### src/rtl/alu_pkg.sv
// alu_pkg: opcode constants and FSM state encoding shared by the execute unit
package alu_pkg;
  localparam logic [3:0] ALU_AND   = 4'b0000;
  localparam logic [3:0] ALU_OR    = 4'b0001;
  localparam logic [3:0] ALU_ADD   = 4'b0010;
  localparam logic [3:0] ALU_SUB   = 4'b0110;
  localparam logic [3:0] ALU_SLT   = 4'b0111;
  localparam logic [3:0] ALU_MULTU = 4'b1000;
  typedef enum logic [1:0] {S_IDLE, S_MUL, S_RESP} state_t;
endpackage

### src/rtl/mul_iter_unit.sv
// mul_iter_unit: shift-add unsigned multiplier, one multiplier bit per cycle
module mul_iter_unit #(
  parameter int DATA_W = 32
) (
  input  logic                  clk,
  input  logic                  rst_n,
  input  logic                  start,
  input  logic [DATA_W-1:0]     a,
  input  logic [DATA_W-1:0]     b,
  output logic                  done,
  output logic [2*DATA_W-1:0]   product
);
  logic                busy;
  logic [5:0]          cnt;
  logic [DATA_W-1:0]   mcand;
  logic [2*DATA_W-1:0] acc;
  logic [DATA_W:0]     sum;
  // product is the accumulator after this cycle's step, so the final
  // value is visible in the same cycle done is raised
  always_comb begin
    sum     = {1'b0, acc[2*DATA_W-1:DATA_W]} + (acc[0] ? {1'b0, mcand} : '0);
    product = {sum, acc[DATA_W-1:1]};
    done    = busy && cnt == 6'(DATA_W-1);
  end
  always_ff @(posedge clk) begin
    if (!rst_n) begin
      busy  <= 1'b0;
      cnt   <= '0;
      mcand <= '0;
      acc   <= '0;
    end else if (start) begin
      busy  <= 1'b1;
      cnt   <= '0;
      mcand <= a;
      acc   <= {{DATA_W{1'b0}}, b};
    end else if (busy) begin
      acc  <= product;
      cnt  <= cnt + 6'd1;
      busy <= !done;
    end
  end
endmodule

### src/rtl/alu_exec_responder.sv
// alu_exec_responder: handshaked execute unit with single-cycle ALU ops and
// an iterative unsigned multiply producing a HI/LO result
module alu_exec_responder
  import alu_pkg::*;
#(
  parameter int DATA_W = 32,
  parameter bit MUL_EN = 1'b1
) (
  input  logic              Clk,
  input  logic              Rst_n,
  input  logic              ReqValid,
  output logic              ReqReady,
  input  logic [3:0]        ALUControl,
  input  logic [DATA_W-1:0] A,
  input  logic [DATA_W-1:0] B,
  output logic              RespValid,
  input  logic              RespReady,
  output logic [DATA_W-1:0] ALUResult,
  output logic [DATA_W-1:0] Hi,
  output logic              Zero,
  output logic              OpErr
);
  state_t              state;
  logic                accept;
  logic                is_mul;
  logic                legal;
  logic [DATA_W-1:0]   res;
  logic                mul_done;
  logic [2*DATA_W-1:0] prod;
  assign ReqReady = state == S_IDLE && Rst_n;
  assign accept   = ReqValid && ReqReady;
  always_comb begin
    is_mul = MUL_EN && ALUControl == ALU_MULTU;
    legal  = ALUControl inside {ALU_AND, ALU_OR, ALU_ADD, ALU_SUB, ALU_SLT};
    res    = ALUControl == ALU_AND ? A & B :
             ALUControl == ALU_OR  ? A | B :
             ALUControl == ALU_ADD ? A + B :
             ALUControl == ALU_SUB ? A - B :
             ALUControl == ALU_SLT ? {{(DATA_W-1){1'b0}}, $signed(A) < $signed(B)} : '0;
  end
  if (MUL_EN) begin : g_mul
    mul_iter_unit #(.DATA_W(DATA_W)) u_mul (
      .clk(Clk),
      .rst_n(Rst_n),
      .start(accept && is_mul),
      .a(A),
      .b(B),
      .done(mul_done),
      .product(prod)
    );
  end else begin : g_nomul
    assign mul_done = 1'b0;
    assign prod     = '0;
  end
  always_ff @(posedge Clk) begin
    if (!Rst_n) begin
      state     <= S_IDLE;
      RespValid <= 1'b0;
      ALUResult <= '0;
      Hi        <= '0;
      Zero      <= 1'b0;
      OpErr     <= 1'b0;
    end else begin
      case (state)
        S_IDLE: if (accept) begin
          OpErr <= !legal && !is_mul;
          if (is_mul) state <= S_MUL;
          else begin
            state     <= S_RESP;
            RespValid <= 1'b1;
            ALUResult <= res;
            Hi        <= '0;
            Zero      <= res == '0;
          end
        end
        S_MUL: if (mul_done) begin
          state     <= S_RESP;
          RespValid <= 1'b1;
          ALUResult <= prod[DATA_W-1:0];
          Hi        <= prod[2*DATA_W-1:DATA_W];
          Zero      <= prod[DATA_W-1:0] == '0;
        end
        default: if (RespReady) begin
          state     <= S_IDLE;
          RespValid <= 1'b0;
        end
      endcase
    end
  end
endmodule

### config.mk
export PLATFORM = ihp-sg13g2
export DESIGN_NAME = alu_exec_responder
export DESIGN_NICKNAME = d
export VERILOG_FILES = /design/src/rtl/alu_pkg.sv /design/src/rtl/mul_iter_unit.sv /design/src/rtl/alu_exec_responder.sv
export SDC_FILE = /design/constraint.sdc
export NUM_CORES = 1
export LEC_CHECK = 0
export BUFFER_PORTS_ARGS = -buffer_cell sg13g2_buf_2
export CAP_MARGIN = 10
export CORE_UTILIZATION = 30
export CTS_CLUSTER_SIZE = 6
export DETAILED_ROUTE_END_ITERATION = 8
export GPL_TIMING_DRIVEN = 0
export PLACE_DENSITY = 0.46
export RECOVER_POWER = 100
export SETUP_SLACK_MARGIN = 0.05
export SLEW_MARGIN = 20
export SYNTH_ARGS = -nofsm -noshare
export SYNTH_HDL_FRONTEND = slang
export SYNTH_SLANG_ARGS = --single-unit
### constraint.sdc
create_clock -name Clk -period 9.1 [get_ports Clk]
set_clock_uncertainty 0.1 [all_clocks]
set_input_delay 2.275 -clock Clk [delete_from_list [all_inputs] [get_ports Clk]]
set_output_delay 2.275 -clock Clk [all_outputs]
set_load 0.01 [all_outputs]
# Word-level counts from Yosys, hierarchy flattened
# Cells that the tools add are included.
dict set report word_totals {
  register_bits 172
  output_inout_bits 68
  wordCells 82
}
dict set report classes {
  n_addsub 4
  n_lt_le_gt_ge 1
  n_eq_ne 10
  muxes 32
  bitwise 3
  reduce_logical 21
}
# op count
set ops {}
lappend ops {{2-to-1 mux 32 bit} 13}
lappend ops {{case mux 32 bit (2 select lines)} 2}
lappend ops {{logical NOT 32 bit} 2}
lappend ops {{adder 32 x 32 -> 33 bit} 1}
lappend ops {{adder 32 bit} 1}
lappend ops {{AND 32 bit} 1}
lappend ops {{< comparator 32 bit} 1}
lappend ops {{OR 32 bit} 1}
lappend ops {{subtractor 32 bit} 1}
lappend ops {{2-to-1 mux 1 bit} 10}
lappend ops {{equality test 4 x 3 -> 1 bit (second input constant)} 2}
lappend ops {{2-to-1 mux 2 bit} 4}
lappend ops {{AND reduction 4 bit} 2}
lappend ops {{adder 6 x 1 -> 6 bit (second input constant)} 1}
lappend ops {{equality test 6 x 5 -> 1 bit (second input constant)} 1}
lappend ops {{logical AND 1 bit} 5}
lappend ops {{nonzero test 5 bit} 1}
lappend ops {{equality test 4 x 1 -> 1 bit (second input constant)} 1}
lappend ops {{equality test 4 x 2 -> 1 bit (second input constant)} 1}
lappend ops {{equality test 4 bit (second input constant)} 1}
lappend ops {{logical NOT 4 bit} 1}
lappend ops {{inequality test 2 bit (second input constant)} 2}
lappend ops {{case mux 1 bit (2 select lines)} 2}
lappend ops {{case mux 2 bit (2 select lines)} 1}
lappend ops {{10 further kinds} 13}

# Logic depth before layout (Yosys ltp)
# Gate-level depths: netlist (run 1).
dict set report logic_depth {
  ltp_word 10
  depth_mapped 24
  depth_no_buf 18
}

# Modules after synthesis
# Synthesis (run 1) repeated with hierarchy kept, for this count alone.
dict set report unflattened {
  cells_unflattened 2466
  hier_area_um2 29736.1
}
# mod n_inst cells_per_inst area_per_inst_um2 seq_area_each_um2
set modules_own_cells {}
lappend modules_own_cells {alu_exec_responder 1 1392 15577.6 3380.2}
lappend modules_own_cells {mul_iter_unit 1 1074 14158.4 5045.8}

# Least setup slack after synthesis (run 1)
# No wires, ideal clock.
dict set report synth_path {
  kind {input -> output}
  startpoint {input port Rst_n}
  endpoint {output port ReqReady}
  arrival_ns 2.740
  slack_ns 3.985
  path_stages 4
  n_path_buf 2
  cell_sequence {buf_1 > inv_1 > buf_8 > nor3_1}
}
dict set report synth_via {
  elab_chain_cells 1
}
# item line_no
set synth_rtl {}
lappend synth_rtl {{start: declaration} alu_exec_responder.sv:10} ;# input logic Rst_n,
lappend synth_rtl {{logical AND 1 bit} alu_exec_responder.sv:30} ;# assign ReqReady = state == S_IDLE && Rst_n;
lappend synth_rtl {{end: declaration} alu_exec_responder.sv:12} ;# output logic ReqReady,
# Every way passes these cells.

# Worst setup path in the final report (run 1)
dict set report layout_path {
  startpoint {input port B[4]}
  endpoint {register Zero}
}
dict set report layout_via {
  elab_chain_cells 10
  word_cells_on_any_way 14
}
# item line_no
set layout_rtl {}
lappend layout_rtl {{start: declaration} alu_exec_responder.sv:15} ;# input logic [DATA_W-1:0] B,
lappend layout_rtl {{< comparator 32 bit} alu_exec_responder.sv:39} ;# ALUControl == ALU_SLT ? {{(DATA_W-1){1'b0}}, $signed(A) < $signed(B)} : '0;
lappend layout_rtl {{2-to-1 mux 1 bit} alu_exec_responder.sv:39}
lappend layout_rtl {{2-to-1 mux 32 bit} alu_exec_responder.sv:38} ;# ALUControl == ALU_SUB ? A - B :
lappend layout_rtl {{2-to-1 mux 32 bit} alu_exec_responder.sv:37} ;# ALUControl == ALU_ADD ? A + B :
lappend layout_rtl {{2-to-1 mux 32 bit} alu_exec_responder.sv:36} ;# ALUControl == ALU_OR ? A | B :
lappend layout_rtl {{2-to-1 mux 32 bit (*)} alu_exec_responder.sv:35} ;# res = ALUControl == ALU_AND ? A & B :
lappend layout_rtl {{logical NOT 32 bit (*)} alu_exec_responder.sv:73} ;# Zero <= res == '0;
lappend layout_rtl {{2-to-1 mux 1 bit (*)} alu_exec_responder.sv:67} ;# if (is_mul) state <= S_MUL;
lappend layout_rtl {{2-to-1 mux 1 bit (*)} alu_exec_responder.sv:65} ;# S_IDLE: if (accept) begin
lappend layout_rtl {{case mux 1 bit (2 select lines) (*)} alu_exec_responder.sv:64} ;# case (state)
lappend layout_rtl {{end signal: assignment} alu_exec_responder.sv:61} ;# Zero <= 1'b0;
lappend layout_rtl {{end signal: assignment} alu_exec_responder.sv:73}
lappend layout_rtl {{end signal: assignment} alu_exec_responder.sv:81} ;# Zero <= prod[DATA_W-1:0] == '0;
lappend layout_rtl {{end: declaration} alu_exec_responder.sv:20} ;# output logic Zero,
# Mark *: on every way between the ends. The rest lies on a longest branch, timed or not. The select of a mux whose other input is x is not followed.
# A chain may end at the register's enable or synchronous reset.

==> metrics.yaml, run 1 <==
run_status:
  status: "finished with violations"
  violations: "fanout limit"
sta:
  drv_fanout: 1
  worst_slew_pin_slew_ps: 679
  min_period_over_period_pct: 66.7
  grt_setup_unrepaired: "false"
  fin_tns_setup_ps: 0
  relSlewSlack_pct: 72.9
  hold_viol_final: 0
  finalSetupViolations: 0
  slew_viol_final: 0
  fin_crit_ps: 6070
  max_freq_mhz: 165
grt:
  grt_start_max_net_pins: 17
  grt_pass1_wl_mm: 134
  grt_pass1_vias: 16900
  grt_use_total_pct: 9.95
  grt-ovfl-total: 0
  antenna_found_initial: 0
setup_path:
  reg2reg_slack_ps: 5100
  critPathMaxFanout: 8
  r2r_cells: 21
  reg2reg_to: "g_mul.u_mul.acc[40]"
  r2r-start: "g_mul.u_mul.acc[0]"
  required_ps: 9190
  startpoint_type: "input port"
  cpPeakStageDelay_ps: 540
  worstPathCellList: "buf_1 -> buf_1 -> buf_1 -> o21ai_1 -> nor4_1 -> nor3_1 -> nor4_1 -> nand2b_1 -> a221oi_1 -> nor4_1 -> o21ai_1 -> a22oi_1 -> a22oi_1 -> nor2_1 -> xor2_1 -> a221oi_1 -> and4_1 -> and4_1 -> nand3b_1 -> nor4_2 -> a21o_1"
  worstSetupPathType: "in -> reg"
  arrival_ps: 6160
  worstSetupEndpointType: "flop"
  cp_slowest_cell: "nor4_1"
floorplan:
  start_util_pct: 30.5
  die_w_um: 346
  placementRows: 81
  tap_cells: 0
  die_area_um2: 120000
  die_y_um: 346
  fp.coreArea_um2: 95100
  pin_count: 140
worst_hold_path:
  holdPathStages: 2
  hp-class: "reg -> reg"
  min_from: "Hi[28]"
  min_to: "Hi[28]"
yosys:
  avgSynthCellArea_um2: 12.7
  syn_area_um2: 29000
  synth_cells: 2290
  synth-seq-cells: 172
  ys_warn_count: 1
  ys_seq_area_share_pct: 29.0
  netlist_top_cells_area: "dfrbpq_1, nor2_1, o21ai_1"
  synth_top_area_share_pct: 29.0
  synth.largest_area_cell: "dfrbpq_1"
  ys.flop_type: "dfrbpq_1"
  ys_types: 41
drt:
  firstDrtPassIters: 5
  drt_iter0_markers: 1134
  num_vias: 17400
  wl_metal2_mm: 47.6
  wl_per_cell_um: 33.6
  dr_wl_metal3_mm: 40.5
  drc: 0
  drt-total-wl_mm: 92.6
  viasPerCell: 6.32
  postRouteAntennaNets: 0
  wl_metal4_mm: 4.45
clocking:
  tritoncts: "built"
  ctsHoldBuffers: 0
  cts.repair.resized: 0
  cts_sinks: 172
  cts_buffer_depth: 3
  root_buffer: "buf_16"
  cts.clk_slew.worst_paths_ps: 20
  postCtsSetupBuffers: 0
  cts_made_buffers: 49
  h-tree-depth: 5
  clock_latency_ps: 320
layout:
  antennaDiodeCount: 0
  layout.nets: 2822
  layout_commonest_cell: "buf_1"
  fin_cells: 2760
  final_cell_mix: "buf_1, nor2_1, o21ai_1"
  nFillCells: 6398
  drive_above_1_share_pct: 6.70
  area_growth_pct: 17.7
placement:
  placedCellCount: 2699
  globalplace.congestion: 0.497
  portBuffers: 81
  dp_hpwl_mm: 77.4
power:
  fin_total_pwr_mw: 2.46
  power_density_nw_per_um2: 71.9
  ir_drop_v: 0.00225
  p_leak_nw: 3930
run:
  max_cap_viol_count: 0
==> where the power goes <==
group,internal (mW),switching [mW]
clock network,0.784,0.325
registers,1.04,0.00407
logic,0.108,0.192
total,1.93,0.521
==> area by class of cell <==
| class | count | area, µm² | share of cell area, % |
|---|---|---|---|
| Buffer | 288 | 2740 | 8.02 |
| Clock buffer | 49 | 2220 | 6.51 |
| Clock inverter | 12 | 65.3 | 0.191 |
| Sequential cell | 172 | 8430 | 24.7 |
| Inverter | 113 | 619 | 1.81 |
| Multi-Input combinational cell | 1716 | 17100 | 50.0 |
| Timing Repair Buffer | 238 | 1750 | 5.12 |
| Tie cell | 172 | 1250 | 3.66 |
==> how the worst max path moves through the flow <==
stage	startpoint	to	depth (start not counted)
after floorplan	Rst_n	ReqReady	4
after global placement	A[1]	Zero	20
after detailed placement	B[4]	Zero	21
after CTS	Rst_n	ReqReady	7
after global routing	B[4]	Zero	21
final	B[4]	Zero	21
==> through the flow <==
step | worst slack, ps | hold WS, ps | utilization [%] | instance area (µm²)
after floorplan | 3980 | 185 | - | 30300
after global placement | 3360 | 187 | 32.6 | 31000
after detailed placement | 3080 | 188 | 33.8 | 32100
after CTS | 3170 | 195 | 36.2 | 34400
after global routing | 2740 | 209 | 35.9 | 34200
final | 3030 | 189 | 35.9 | 34200
==> registers in the layout (all words and copies together) (netlist names) <==
register / count
state: 2
ALUResult: 32
g_mul.u_mul.acc: 64
g_mul.u_mul.mcand: 32
RespValid: 1
OpErr: 1
g_mul.u_mul.cnt: 6
Hi: 32
g_mul.u_mul.busy: 1
Zero: 1
==> cell usage after synthesis (8+ instances only) <==
master    instances
nor2_1          284
o21ai_1         204
a21oi_1         182
buf_1           178
dfrbpq_1        172
nand2_1         172
inv_1           111
a221oi_1         85
a22oi_1          84
xnor2_1          82
nand3_1          72
nand2b_1         69
and2_1           66
nor3_1           60
a21o_1           51
nor2b_1          49
buf_2            48
xor2_1           45
buf_4            43
mux2_1           38
or2_1            29
nor4_1           27
nand4_1          25
nand3b_1         22
and3_1           17
buf_8            16
or3_1            12
nor4_2            9
a21oi_2           8
==> cell families (layout without fill, tap and decap cells) <==
kind of cell           Yosys count  count (layout)  share of synthesized area [%]
other                            1             172                         0.0250
multiplexers                    39              39                           2.44
AO/OA/AOI/OAI                  616             616                           22.2
buffers and inverters          401             700                           11.9
AND/OR/NAND/NOR                934             934                           28.0
XOR/XNOR                       127             127                           6.35
flip-flops                     172             172                           29.0
==> per-layer routing <==
metal   vias to the layer above  share of wire (%)  global-route usage, %
Metal5                        -              0.018                      0
Metal4                        4                4.8                  0.361
Metal3                      581                 44                   15.6
Metal2                     8100                 51                   24.7
Metal1                     8745                  -                      -
==> critical path: cells and delay by family <==
| family | cells | cell delay (ps) |
|---|---|---|
| xor+xnor | 1 | 110 |
| buf+inv | 3 | 400 |
| compound gates | 7 | 1060 |
| simple gates | 10 | 2330 |
(Power assumes the default switching activity.)
==> inputs of run 2 (changes only) <==
- PLACE_DENSITY: 0.46 -> 0.48
- clock period: 9.1 -> 5 ns (I/O delays scaled with it)
==> metrics.yaml, run 2 (synthesis results as in run 1) <==
run_status:
  status: "finished with violations"
  violations: "fanout limit"
layout:
  layout.nets: 2822  # unchanged
  drive_above_1_share_pct: 6.70  # unchanged
  final_cell_mix: "buf_1, nor2_1, o21ai_1"
  final_area_um2: 34200  # about the same
  layout_commonest_cell: "buf_1"
  antennaDiodeCount: 0  # unchanged
  area_growth_pct: 17.7  # about the same
  largest_register: "g_mul.u_mul.acc"
  largest_register_ffs: 64  # unchanged
drt:
  drt-total-wl_mm: 92.5  # -0.15%
  firstDrtPassIters: 5  # unchanged
  drc: 0  # unchanged
  wl_per_cell_um: 33.5  # -0.15%
  postRouteAntennaNets: 0  # unchanged
  viasPerCell: 6.29  # -0.45%
  drt_iter0_markers: 1163  # +2.6%
  num_vias: 17400  # -0.45%
setup_path:
  startpoint_type: "input port"
  cp_slowest_cell: "a221oi_1"
  worstPathCellList: "buf_1 -> buf_1 -> nor2_1 -> or4_1 -> nand4_1 -> a21oi_1 -> o21ai_1 -> a221oi_1 -> nor4_2 -> o21ai_1 -> nand3_1 -> a221oi_1 -> or2_1 -> buf_1 -> a21oi_1 -> nor3_1 -> o21ai_1 -> buf_4 -> a21o_1 -> a221oi_1 -> a21o_1 -> a21oi_2"
  worstSetupPathType: "in -> reg"
  critPathMaxFanout: 8  # unchanged
  worstSetupEndpointType: "flop"
  cpPeakStageDelay_ps: 290  # -250 ps
  required_ps: 5070  # -4120 ps
  arrival_ps: 4750  # -1410 ps
floorplan:
  die_y_um: 346  # unchanged
  start_util_pct: 30.5  # unchanged
  die_area_um2: 120000  # unchanged
  fp.coreArea_um2: 95100  # unchanged
  pin_count: 140  # unchanged
  die_w_um: 346  # unchanged
  placementRows: 81  # unchanged
  tap_cells: 0  # unchanged
sta:
  drv_fanout: 1  # unchanged
  hold_ws_ps: 185  # -4.16 ps
  fin_tns_setup_ps: 0  # unchanged
  fin_crit_ps: 4680
  relSlewSlack_pct: 82.7  # +9.7 points
  hold_viol_final: 0  # unchanged
  min_period_over_period_pct: 93.5
  slew_viol_final: 0  # unchanged
  finalSetupViolations: 0  # unchanged
  grt_setup_unrepaired: "false"
  worst_slew_pin_slew_ps: 435  # -244 ps
  max_freq_mhz: 214
placement:
  portBuffers: 81  # unchanged
  globalplace.congestion: 0.506  # +1.8%
  dp_hpwl_mm: 77.3  # about the same
  dpl_cell_area_um2: 32100  # unchanged
clocking:
  ctsHoldBuffers: 0  # unchanged
  cts.clk_slew.worst_paths_ps: 20  # about the same
  cts_buffer_depth: 3  # unchanged
  cts_sinks: 172  # unchanged
  cts.repair.resized: 0  # unchanged
  cts_made_buffers: 49  # unchanged
  postCtsSetupBuffers: 0  # unchanged
  tritoncts: "built"
  clock_latency_ps: 300  # -20 ps
  h-tree-depth: 5  # unchanged
  root_buffer: "buf_16"
worst_hold_path:
  hp-class: "reg -> reg"
power:
  ir_drop_v: 0.00572  # +150%
  swShare_pct: 20.9  # -0.32 points
  power_density_nw_per_um2: 130  # +81%
  p_comb_share_pct: 12.3  # about the same
  clock_power_share_pct: 45.0  # -0.3 points
  seqPwrFrac_pct: 42.7  # +0.2 points
  p_int_mw: 3.52  # +82%
  p_leak_nw: 3930  # -0.11%
  p_sw_mw: 0.930  # +78%
grt:
  grt_pass1_vias: 17100  # +0.86%
  grt_pass1_wl_mm: 133  # -0.18%
  grt_use_total_pct: 9.85  # -0.11 points
  antenna_found_initial: 0  # unchanged
  grt_start_max_net_pins: 17  # unchanged
  grt-ovfl-total: 0  # unchanged
run:
  max_cap_viol_count: 0  # unchanged
## run 2: cell type report
type | instances | area [µm²]
fill | 6419 | 60900
multi-input combinational | 1716 | 17100
sequential | 172 | 8430
buffer | 288 | 2730
clock buffer | 49 | 2220
timing repair buffer | 238 | 1750
tie | 172 | 1250
inverter | 113 | 619
clock inverter | 12 | 65.3
## run 2: power groups by stage
stage	clock (mW)	sequential, mW	combinational, mW
finish	2.00	1.90	0.547
global placement	0	1.92	0.520
floorplan	0	1.91	0.371
global route	2.08	1.90	0.602
detailed placement	0	1.92	0.551
CTS	2.02	1.90	0.553
## run 2: worst paths after layout
path / startpoint / endpoint / slack, ps / depth (start not counted)
hold / removal: Hi[28] / Hi[28] / 190 / 2
setup reg to reg: g_mul.u_mul.acc[0] / g_mul.u_mul.acc[40] / 880 / 22
hold reg to reg: Hi[28] / Hi[28] / 190 / 2
setup / recovery: B[2] / ALUResult[31] / 320 / 22
## run 2: metrics by stage
stage,cells,util [%],worst slack [ps],power (mW)
global placement,2542,32.6,267,2.43
global route,2760,35.9,118,4.59
detailed placement,2699,33.8,-10.5,2.47
finish,2760,35.9,324,4.45
floorplan,2461,-,1070,2.29
CTS,2760,36.2,363,4.48
## run 2: per-layer routing
layer   global-route usage (%)  up-vias  wire [µm]
Metal5                 0.00566        -         99
Metal4                   0.371        9       4360
Metal3                    15.3      606      40000
Metal2                    24.6     8003      48000
Metal1                       -     8733          -
## run 2: worst max-delay path: cells and delay by family
kind	cells	cell delay, ps
AO/OA/AOI/OAI	11	1770
buffers and inverters	4	480
AND/OR/NAND/NOR	7	1260
==> inputs of run 3 (changes only) <==
- BUFFER_PORTS_ARGS: -buffer_cell sg13g2_buf_2 -> -buffer_cell sg13g2_buf_1
- CTS_BUF_LIST: default -> sg13g2_buf_8
==> metrics.yaml, run 3 (synthesis results as in run 1) <==
run_status:
  status: "finished with violations"
  violations: "fanout limit"
setup_path:
  worstSetupEndpointType: "flop"
  worstPathCellList: "buf_1 -> buf_4 -> buf_1 -> nand2_2 -> nand3b_1 -> a22oi_1 -> nor4_1 -> nand2b_1 -> a221oi_1 -> nor4_2 -> o21ai_1 -> a22oi_1 -> a22oi_1 -> nor2_1 -> xor2_1 -> a221oi_1 -> and4_1 -> and4_1 -> nand3b_1 -> nor4_1 -> a21o_1"
  cp_slowest_cell: "nor4_1"
  critPathTopFamily: "simple AND/OR/NAND/NOR gates"
  cpPeakStageDelay_ps: 440  # +150 ps
  startpoint_type: "input port"
  crit_top_cell: "a22oi_1"
  arrival_ps: 4810  # +60 ps
  path_buf_inv: 3  # -1
  critPathMaxFanout: 8  # unchanged
  worstSetupPathType: "in -> reg"
  required_ps: 5110  # +40 ps
clocking:
  root_buffer: "buf_8"
  postCtsSetupBuffers: 0  # unchanged
  cts.repair.resized: 0  # unchanged
  cts_buffer_depth: 3  # unchanged
  clock_latency_ps: 330  # +30 ps
  h-tree-depth: 5  # unchanged
  cts_sinks: 172  # unchanged
  cts.clk_slew.worst_paths_ps: 30  # about the same
  cts_made_buffers: 49  # unchanged
  ctsHoldBuffers: 0  # unchanged
  tritoncts: "built"
sta:
  max_freq_mhz: 213  # -0.54%
  grt_setup_unrepaired: "false"
  relSlewSlack_pct: 80.3  # -2.4 points
  setup_slack_ps: 298  # -25.3 ps
  drv_fanout: 1  # unchanged
  worst_slew_pin_slew_ps: 495  # +59.7 ps
  finalSetupViolations: 0  # unchanged
  min_period_over_period_pct: 94.0  # +0.51 points
  slew_viol_final: 0  # unchanged
  hold_ws_ps: 186  # +0.790 ps
  fin_tns_setup_ps: 0  # unchanged
  hold_viol_final: 0  # unchanged
  fin_crit_ps: 4700  # +25.3 ps
placement:
  place_ws_ps: 0.269  # +10.8 ps
  globalplace.congestion: 0.504  # -0.40%
  dp_hpwl_mm: 76.9  # -0.51%
  portBuffers: 81  # unchanged
floorplan:
  placementRows: 81  # unchanged
  start_util_pct: 30.5  # unchanged
  pin_count: 140  # unchanged
  tap_cells: 0  # unchanged
  die_area_um2: 120000  # unchanged
  die_y_um: 346  # unchanged
  die_w_um: 346  # unchanged
  fp.coreArea_um2: 95100  # unchanged
drt:
  num_vias: 17500  # +0.59%
  dr_wl_metal3_mm: 40.4  # +0.94%
  wl_metal2_mm: 47.1  # -1.8%
  postRouteAntennaNets: 0  # unchanged
  wl_metal4_mm: 4.55  # +4.5%
  firstDrtPassIters: 5  # unchanged
  drt-total-wl_mm: 92.1  # -0.37%
  viasPerCell: 6.32  # +0.59%
  drc: 0  # unchanged
  drt_iter0_markers: 1138  # -2.1%
  wl_per_cell_um: 33.4  # -0.37%
power:
  power_density_nw_per_um2: 110  # -16%
  p_leak_nw: 3960  # +0.90%
  ir_drop_v: 0.00361  # -37%
grt:
  grt-ovfl-total: 0  # unchanged
  grt_start_max_net_pins: 17  # unchanged
  grt_use_total_pct: 9.83  # -0.020 points
  grt_pass1_vias: 16900  # -1.1%
  antenna_found_initial: 0  # unchanged
  grt_pass1_wl_mm: 133  # -0.16%
layout:
  largest_register: "g_mul.u_mul.acc"
  drive_above_1_share_pct: 6.20  # -0.51 points
  layout.nets: 2822  # unchanged
  seq_area_um2: 8430  # unchanged
  largest_register_ffs: 64  # unchanged
  layout_commonest_cell: "buf_1"
  antennaDiodeCount: 0  # unchanged
  final_cell_mix: "buf_1, nor2_1, o21ai_1"
  area_growth_pct: 13.9
  nFillCells: 6502  # +1.3%
  multi_input_area_um2: 17100  # -0.11%
worst_hold_path:
  hp-class: "reg -> reg"
run:
  max_cap_viol_count: 0  # unchanged
run 3: final timing paths:
| path | start | depth (start not counted) | slack (ps) | to |
|---|---|---|---|---|
| setup reg to reg | g_mul.u_mul.acc[0] | 22 | 980 | g_mul.u_mul.acc[40] |
| hold / removal | Hi[28] | 2 | 190 | Hi[28] |
| hold reg to reg | Hi[28] | 2 | 190 | Hi[28] |
| setup / recovery | B[4] | 21 | 300 | Zero |
run 3: cell type report:
cell class / count / share of cell area [%]
repair buffers: 238 / 5.23
flip-flops and latches: 172 / 25.5
multi-input cells: 1716 / 51.7
inverters: 113 / 1.87
clock inverters: 12 / 0.198
tie cells: 172 / 3.78
plain buffers: 288 / 8.28
clock buffers: 49 / 3.50
run 3: worst min-delay path, cell delays in order, from the launching register on:
cell and delay (ps):
dfrbpq_1 170, nand3_1 40, nand2_1 40
run 3: power breakdown:
part / internal (mW) / switching (mW)
combinational: 0.195 / 0.349
clock: 0.725 / 0.462
sequential: 1.89 / 0.00766
run 3: per-stage QoR:
step / util, % / instance area [µm²] / cells / power, mW
6_report: 34.8 / 33100 / 2760 / 3.63
5_1_grt: 34.8 / 33100 / 2760 / 3.76
4_1_cts: 34.9 / 33200 / 2760 / 3.65
3_5_place_dp: 33.6 / 32000 / 2699 / 2.46
3_3_place_gp: 32.4 / 30800 / 2542 / 2.43
2_1_floorplan: - / 30300 / 2461 / 2.29
run 3: per-layer routing:
metal | up-vias | part of all wire (%) | GRT usage (%)
Metal4 | 4 | 4.9 | 0.522
Metal1 | 8727 | - | -
Metal5 | - | 0.076 | 0
Metal3 | 599 | 44 | 15.5
Metal2 | 8123 | 51 | 24.2
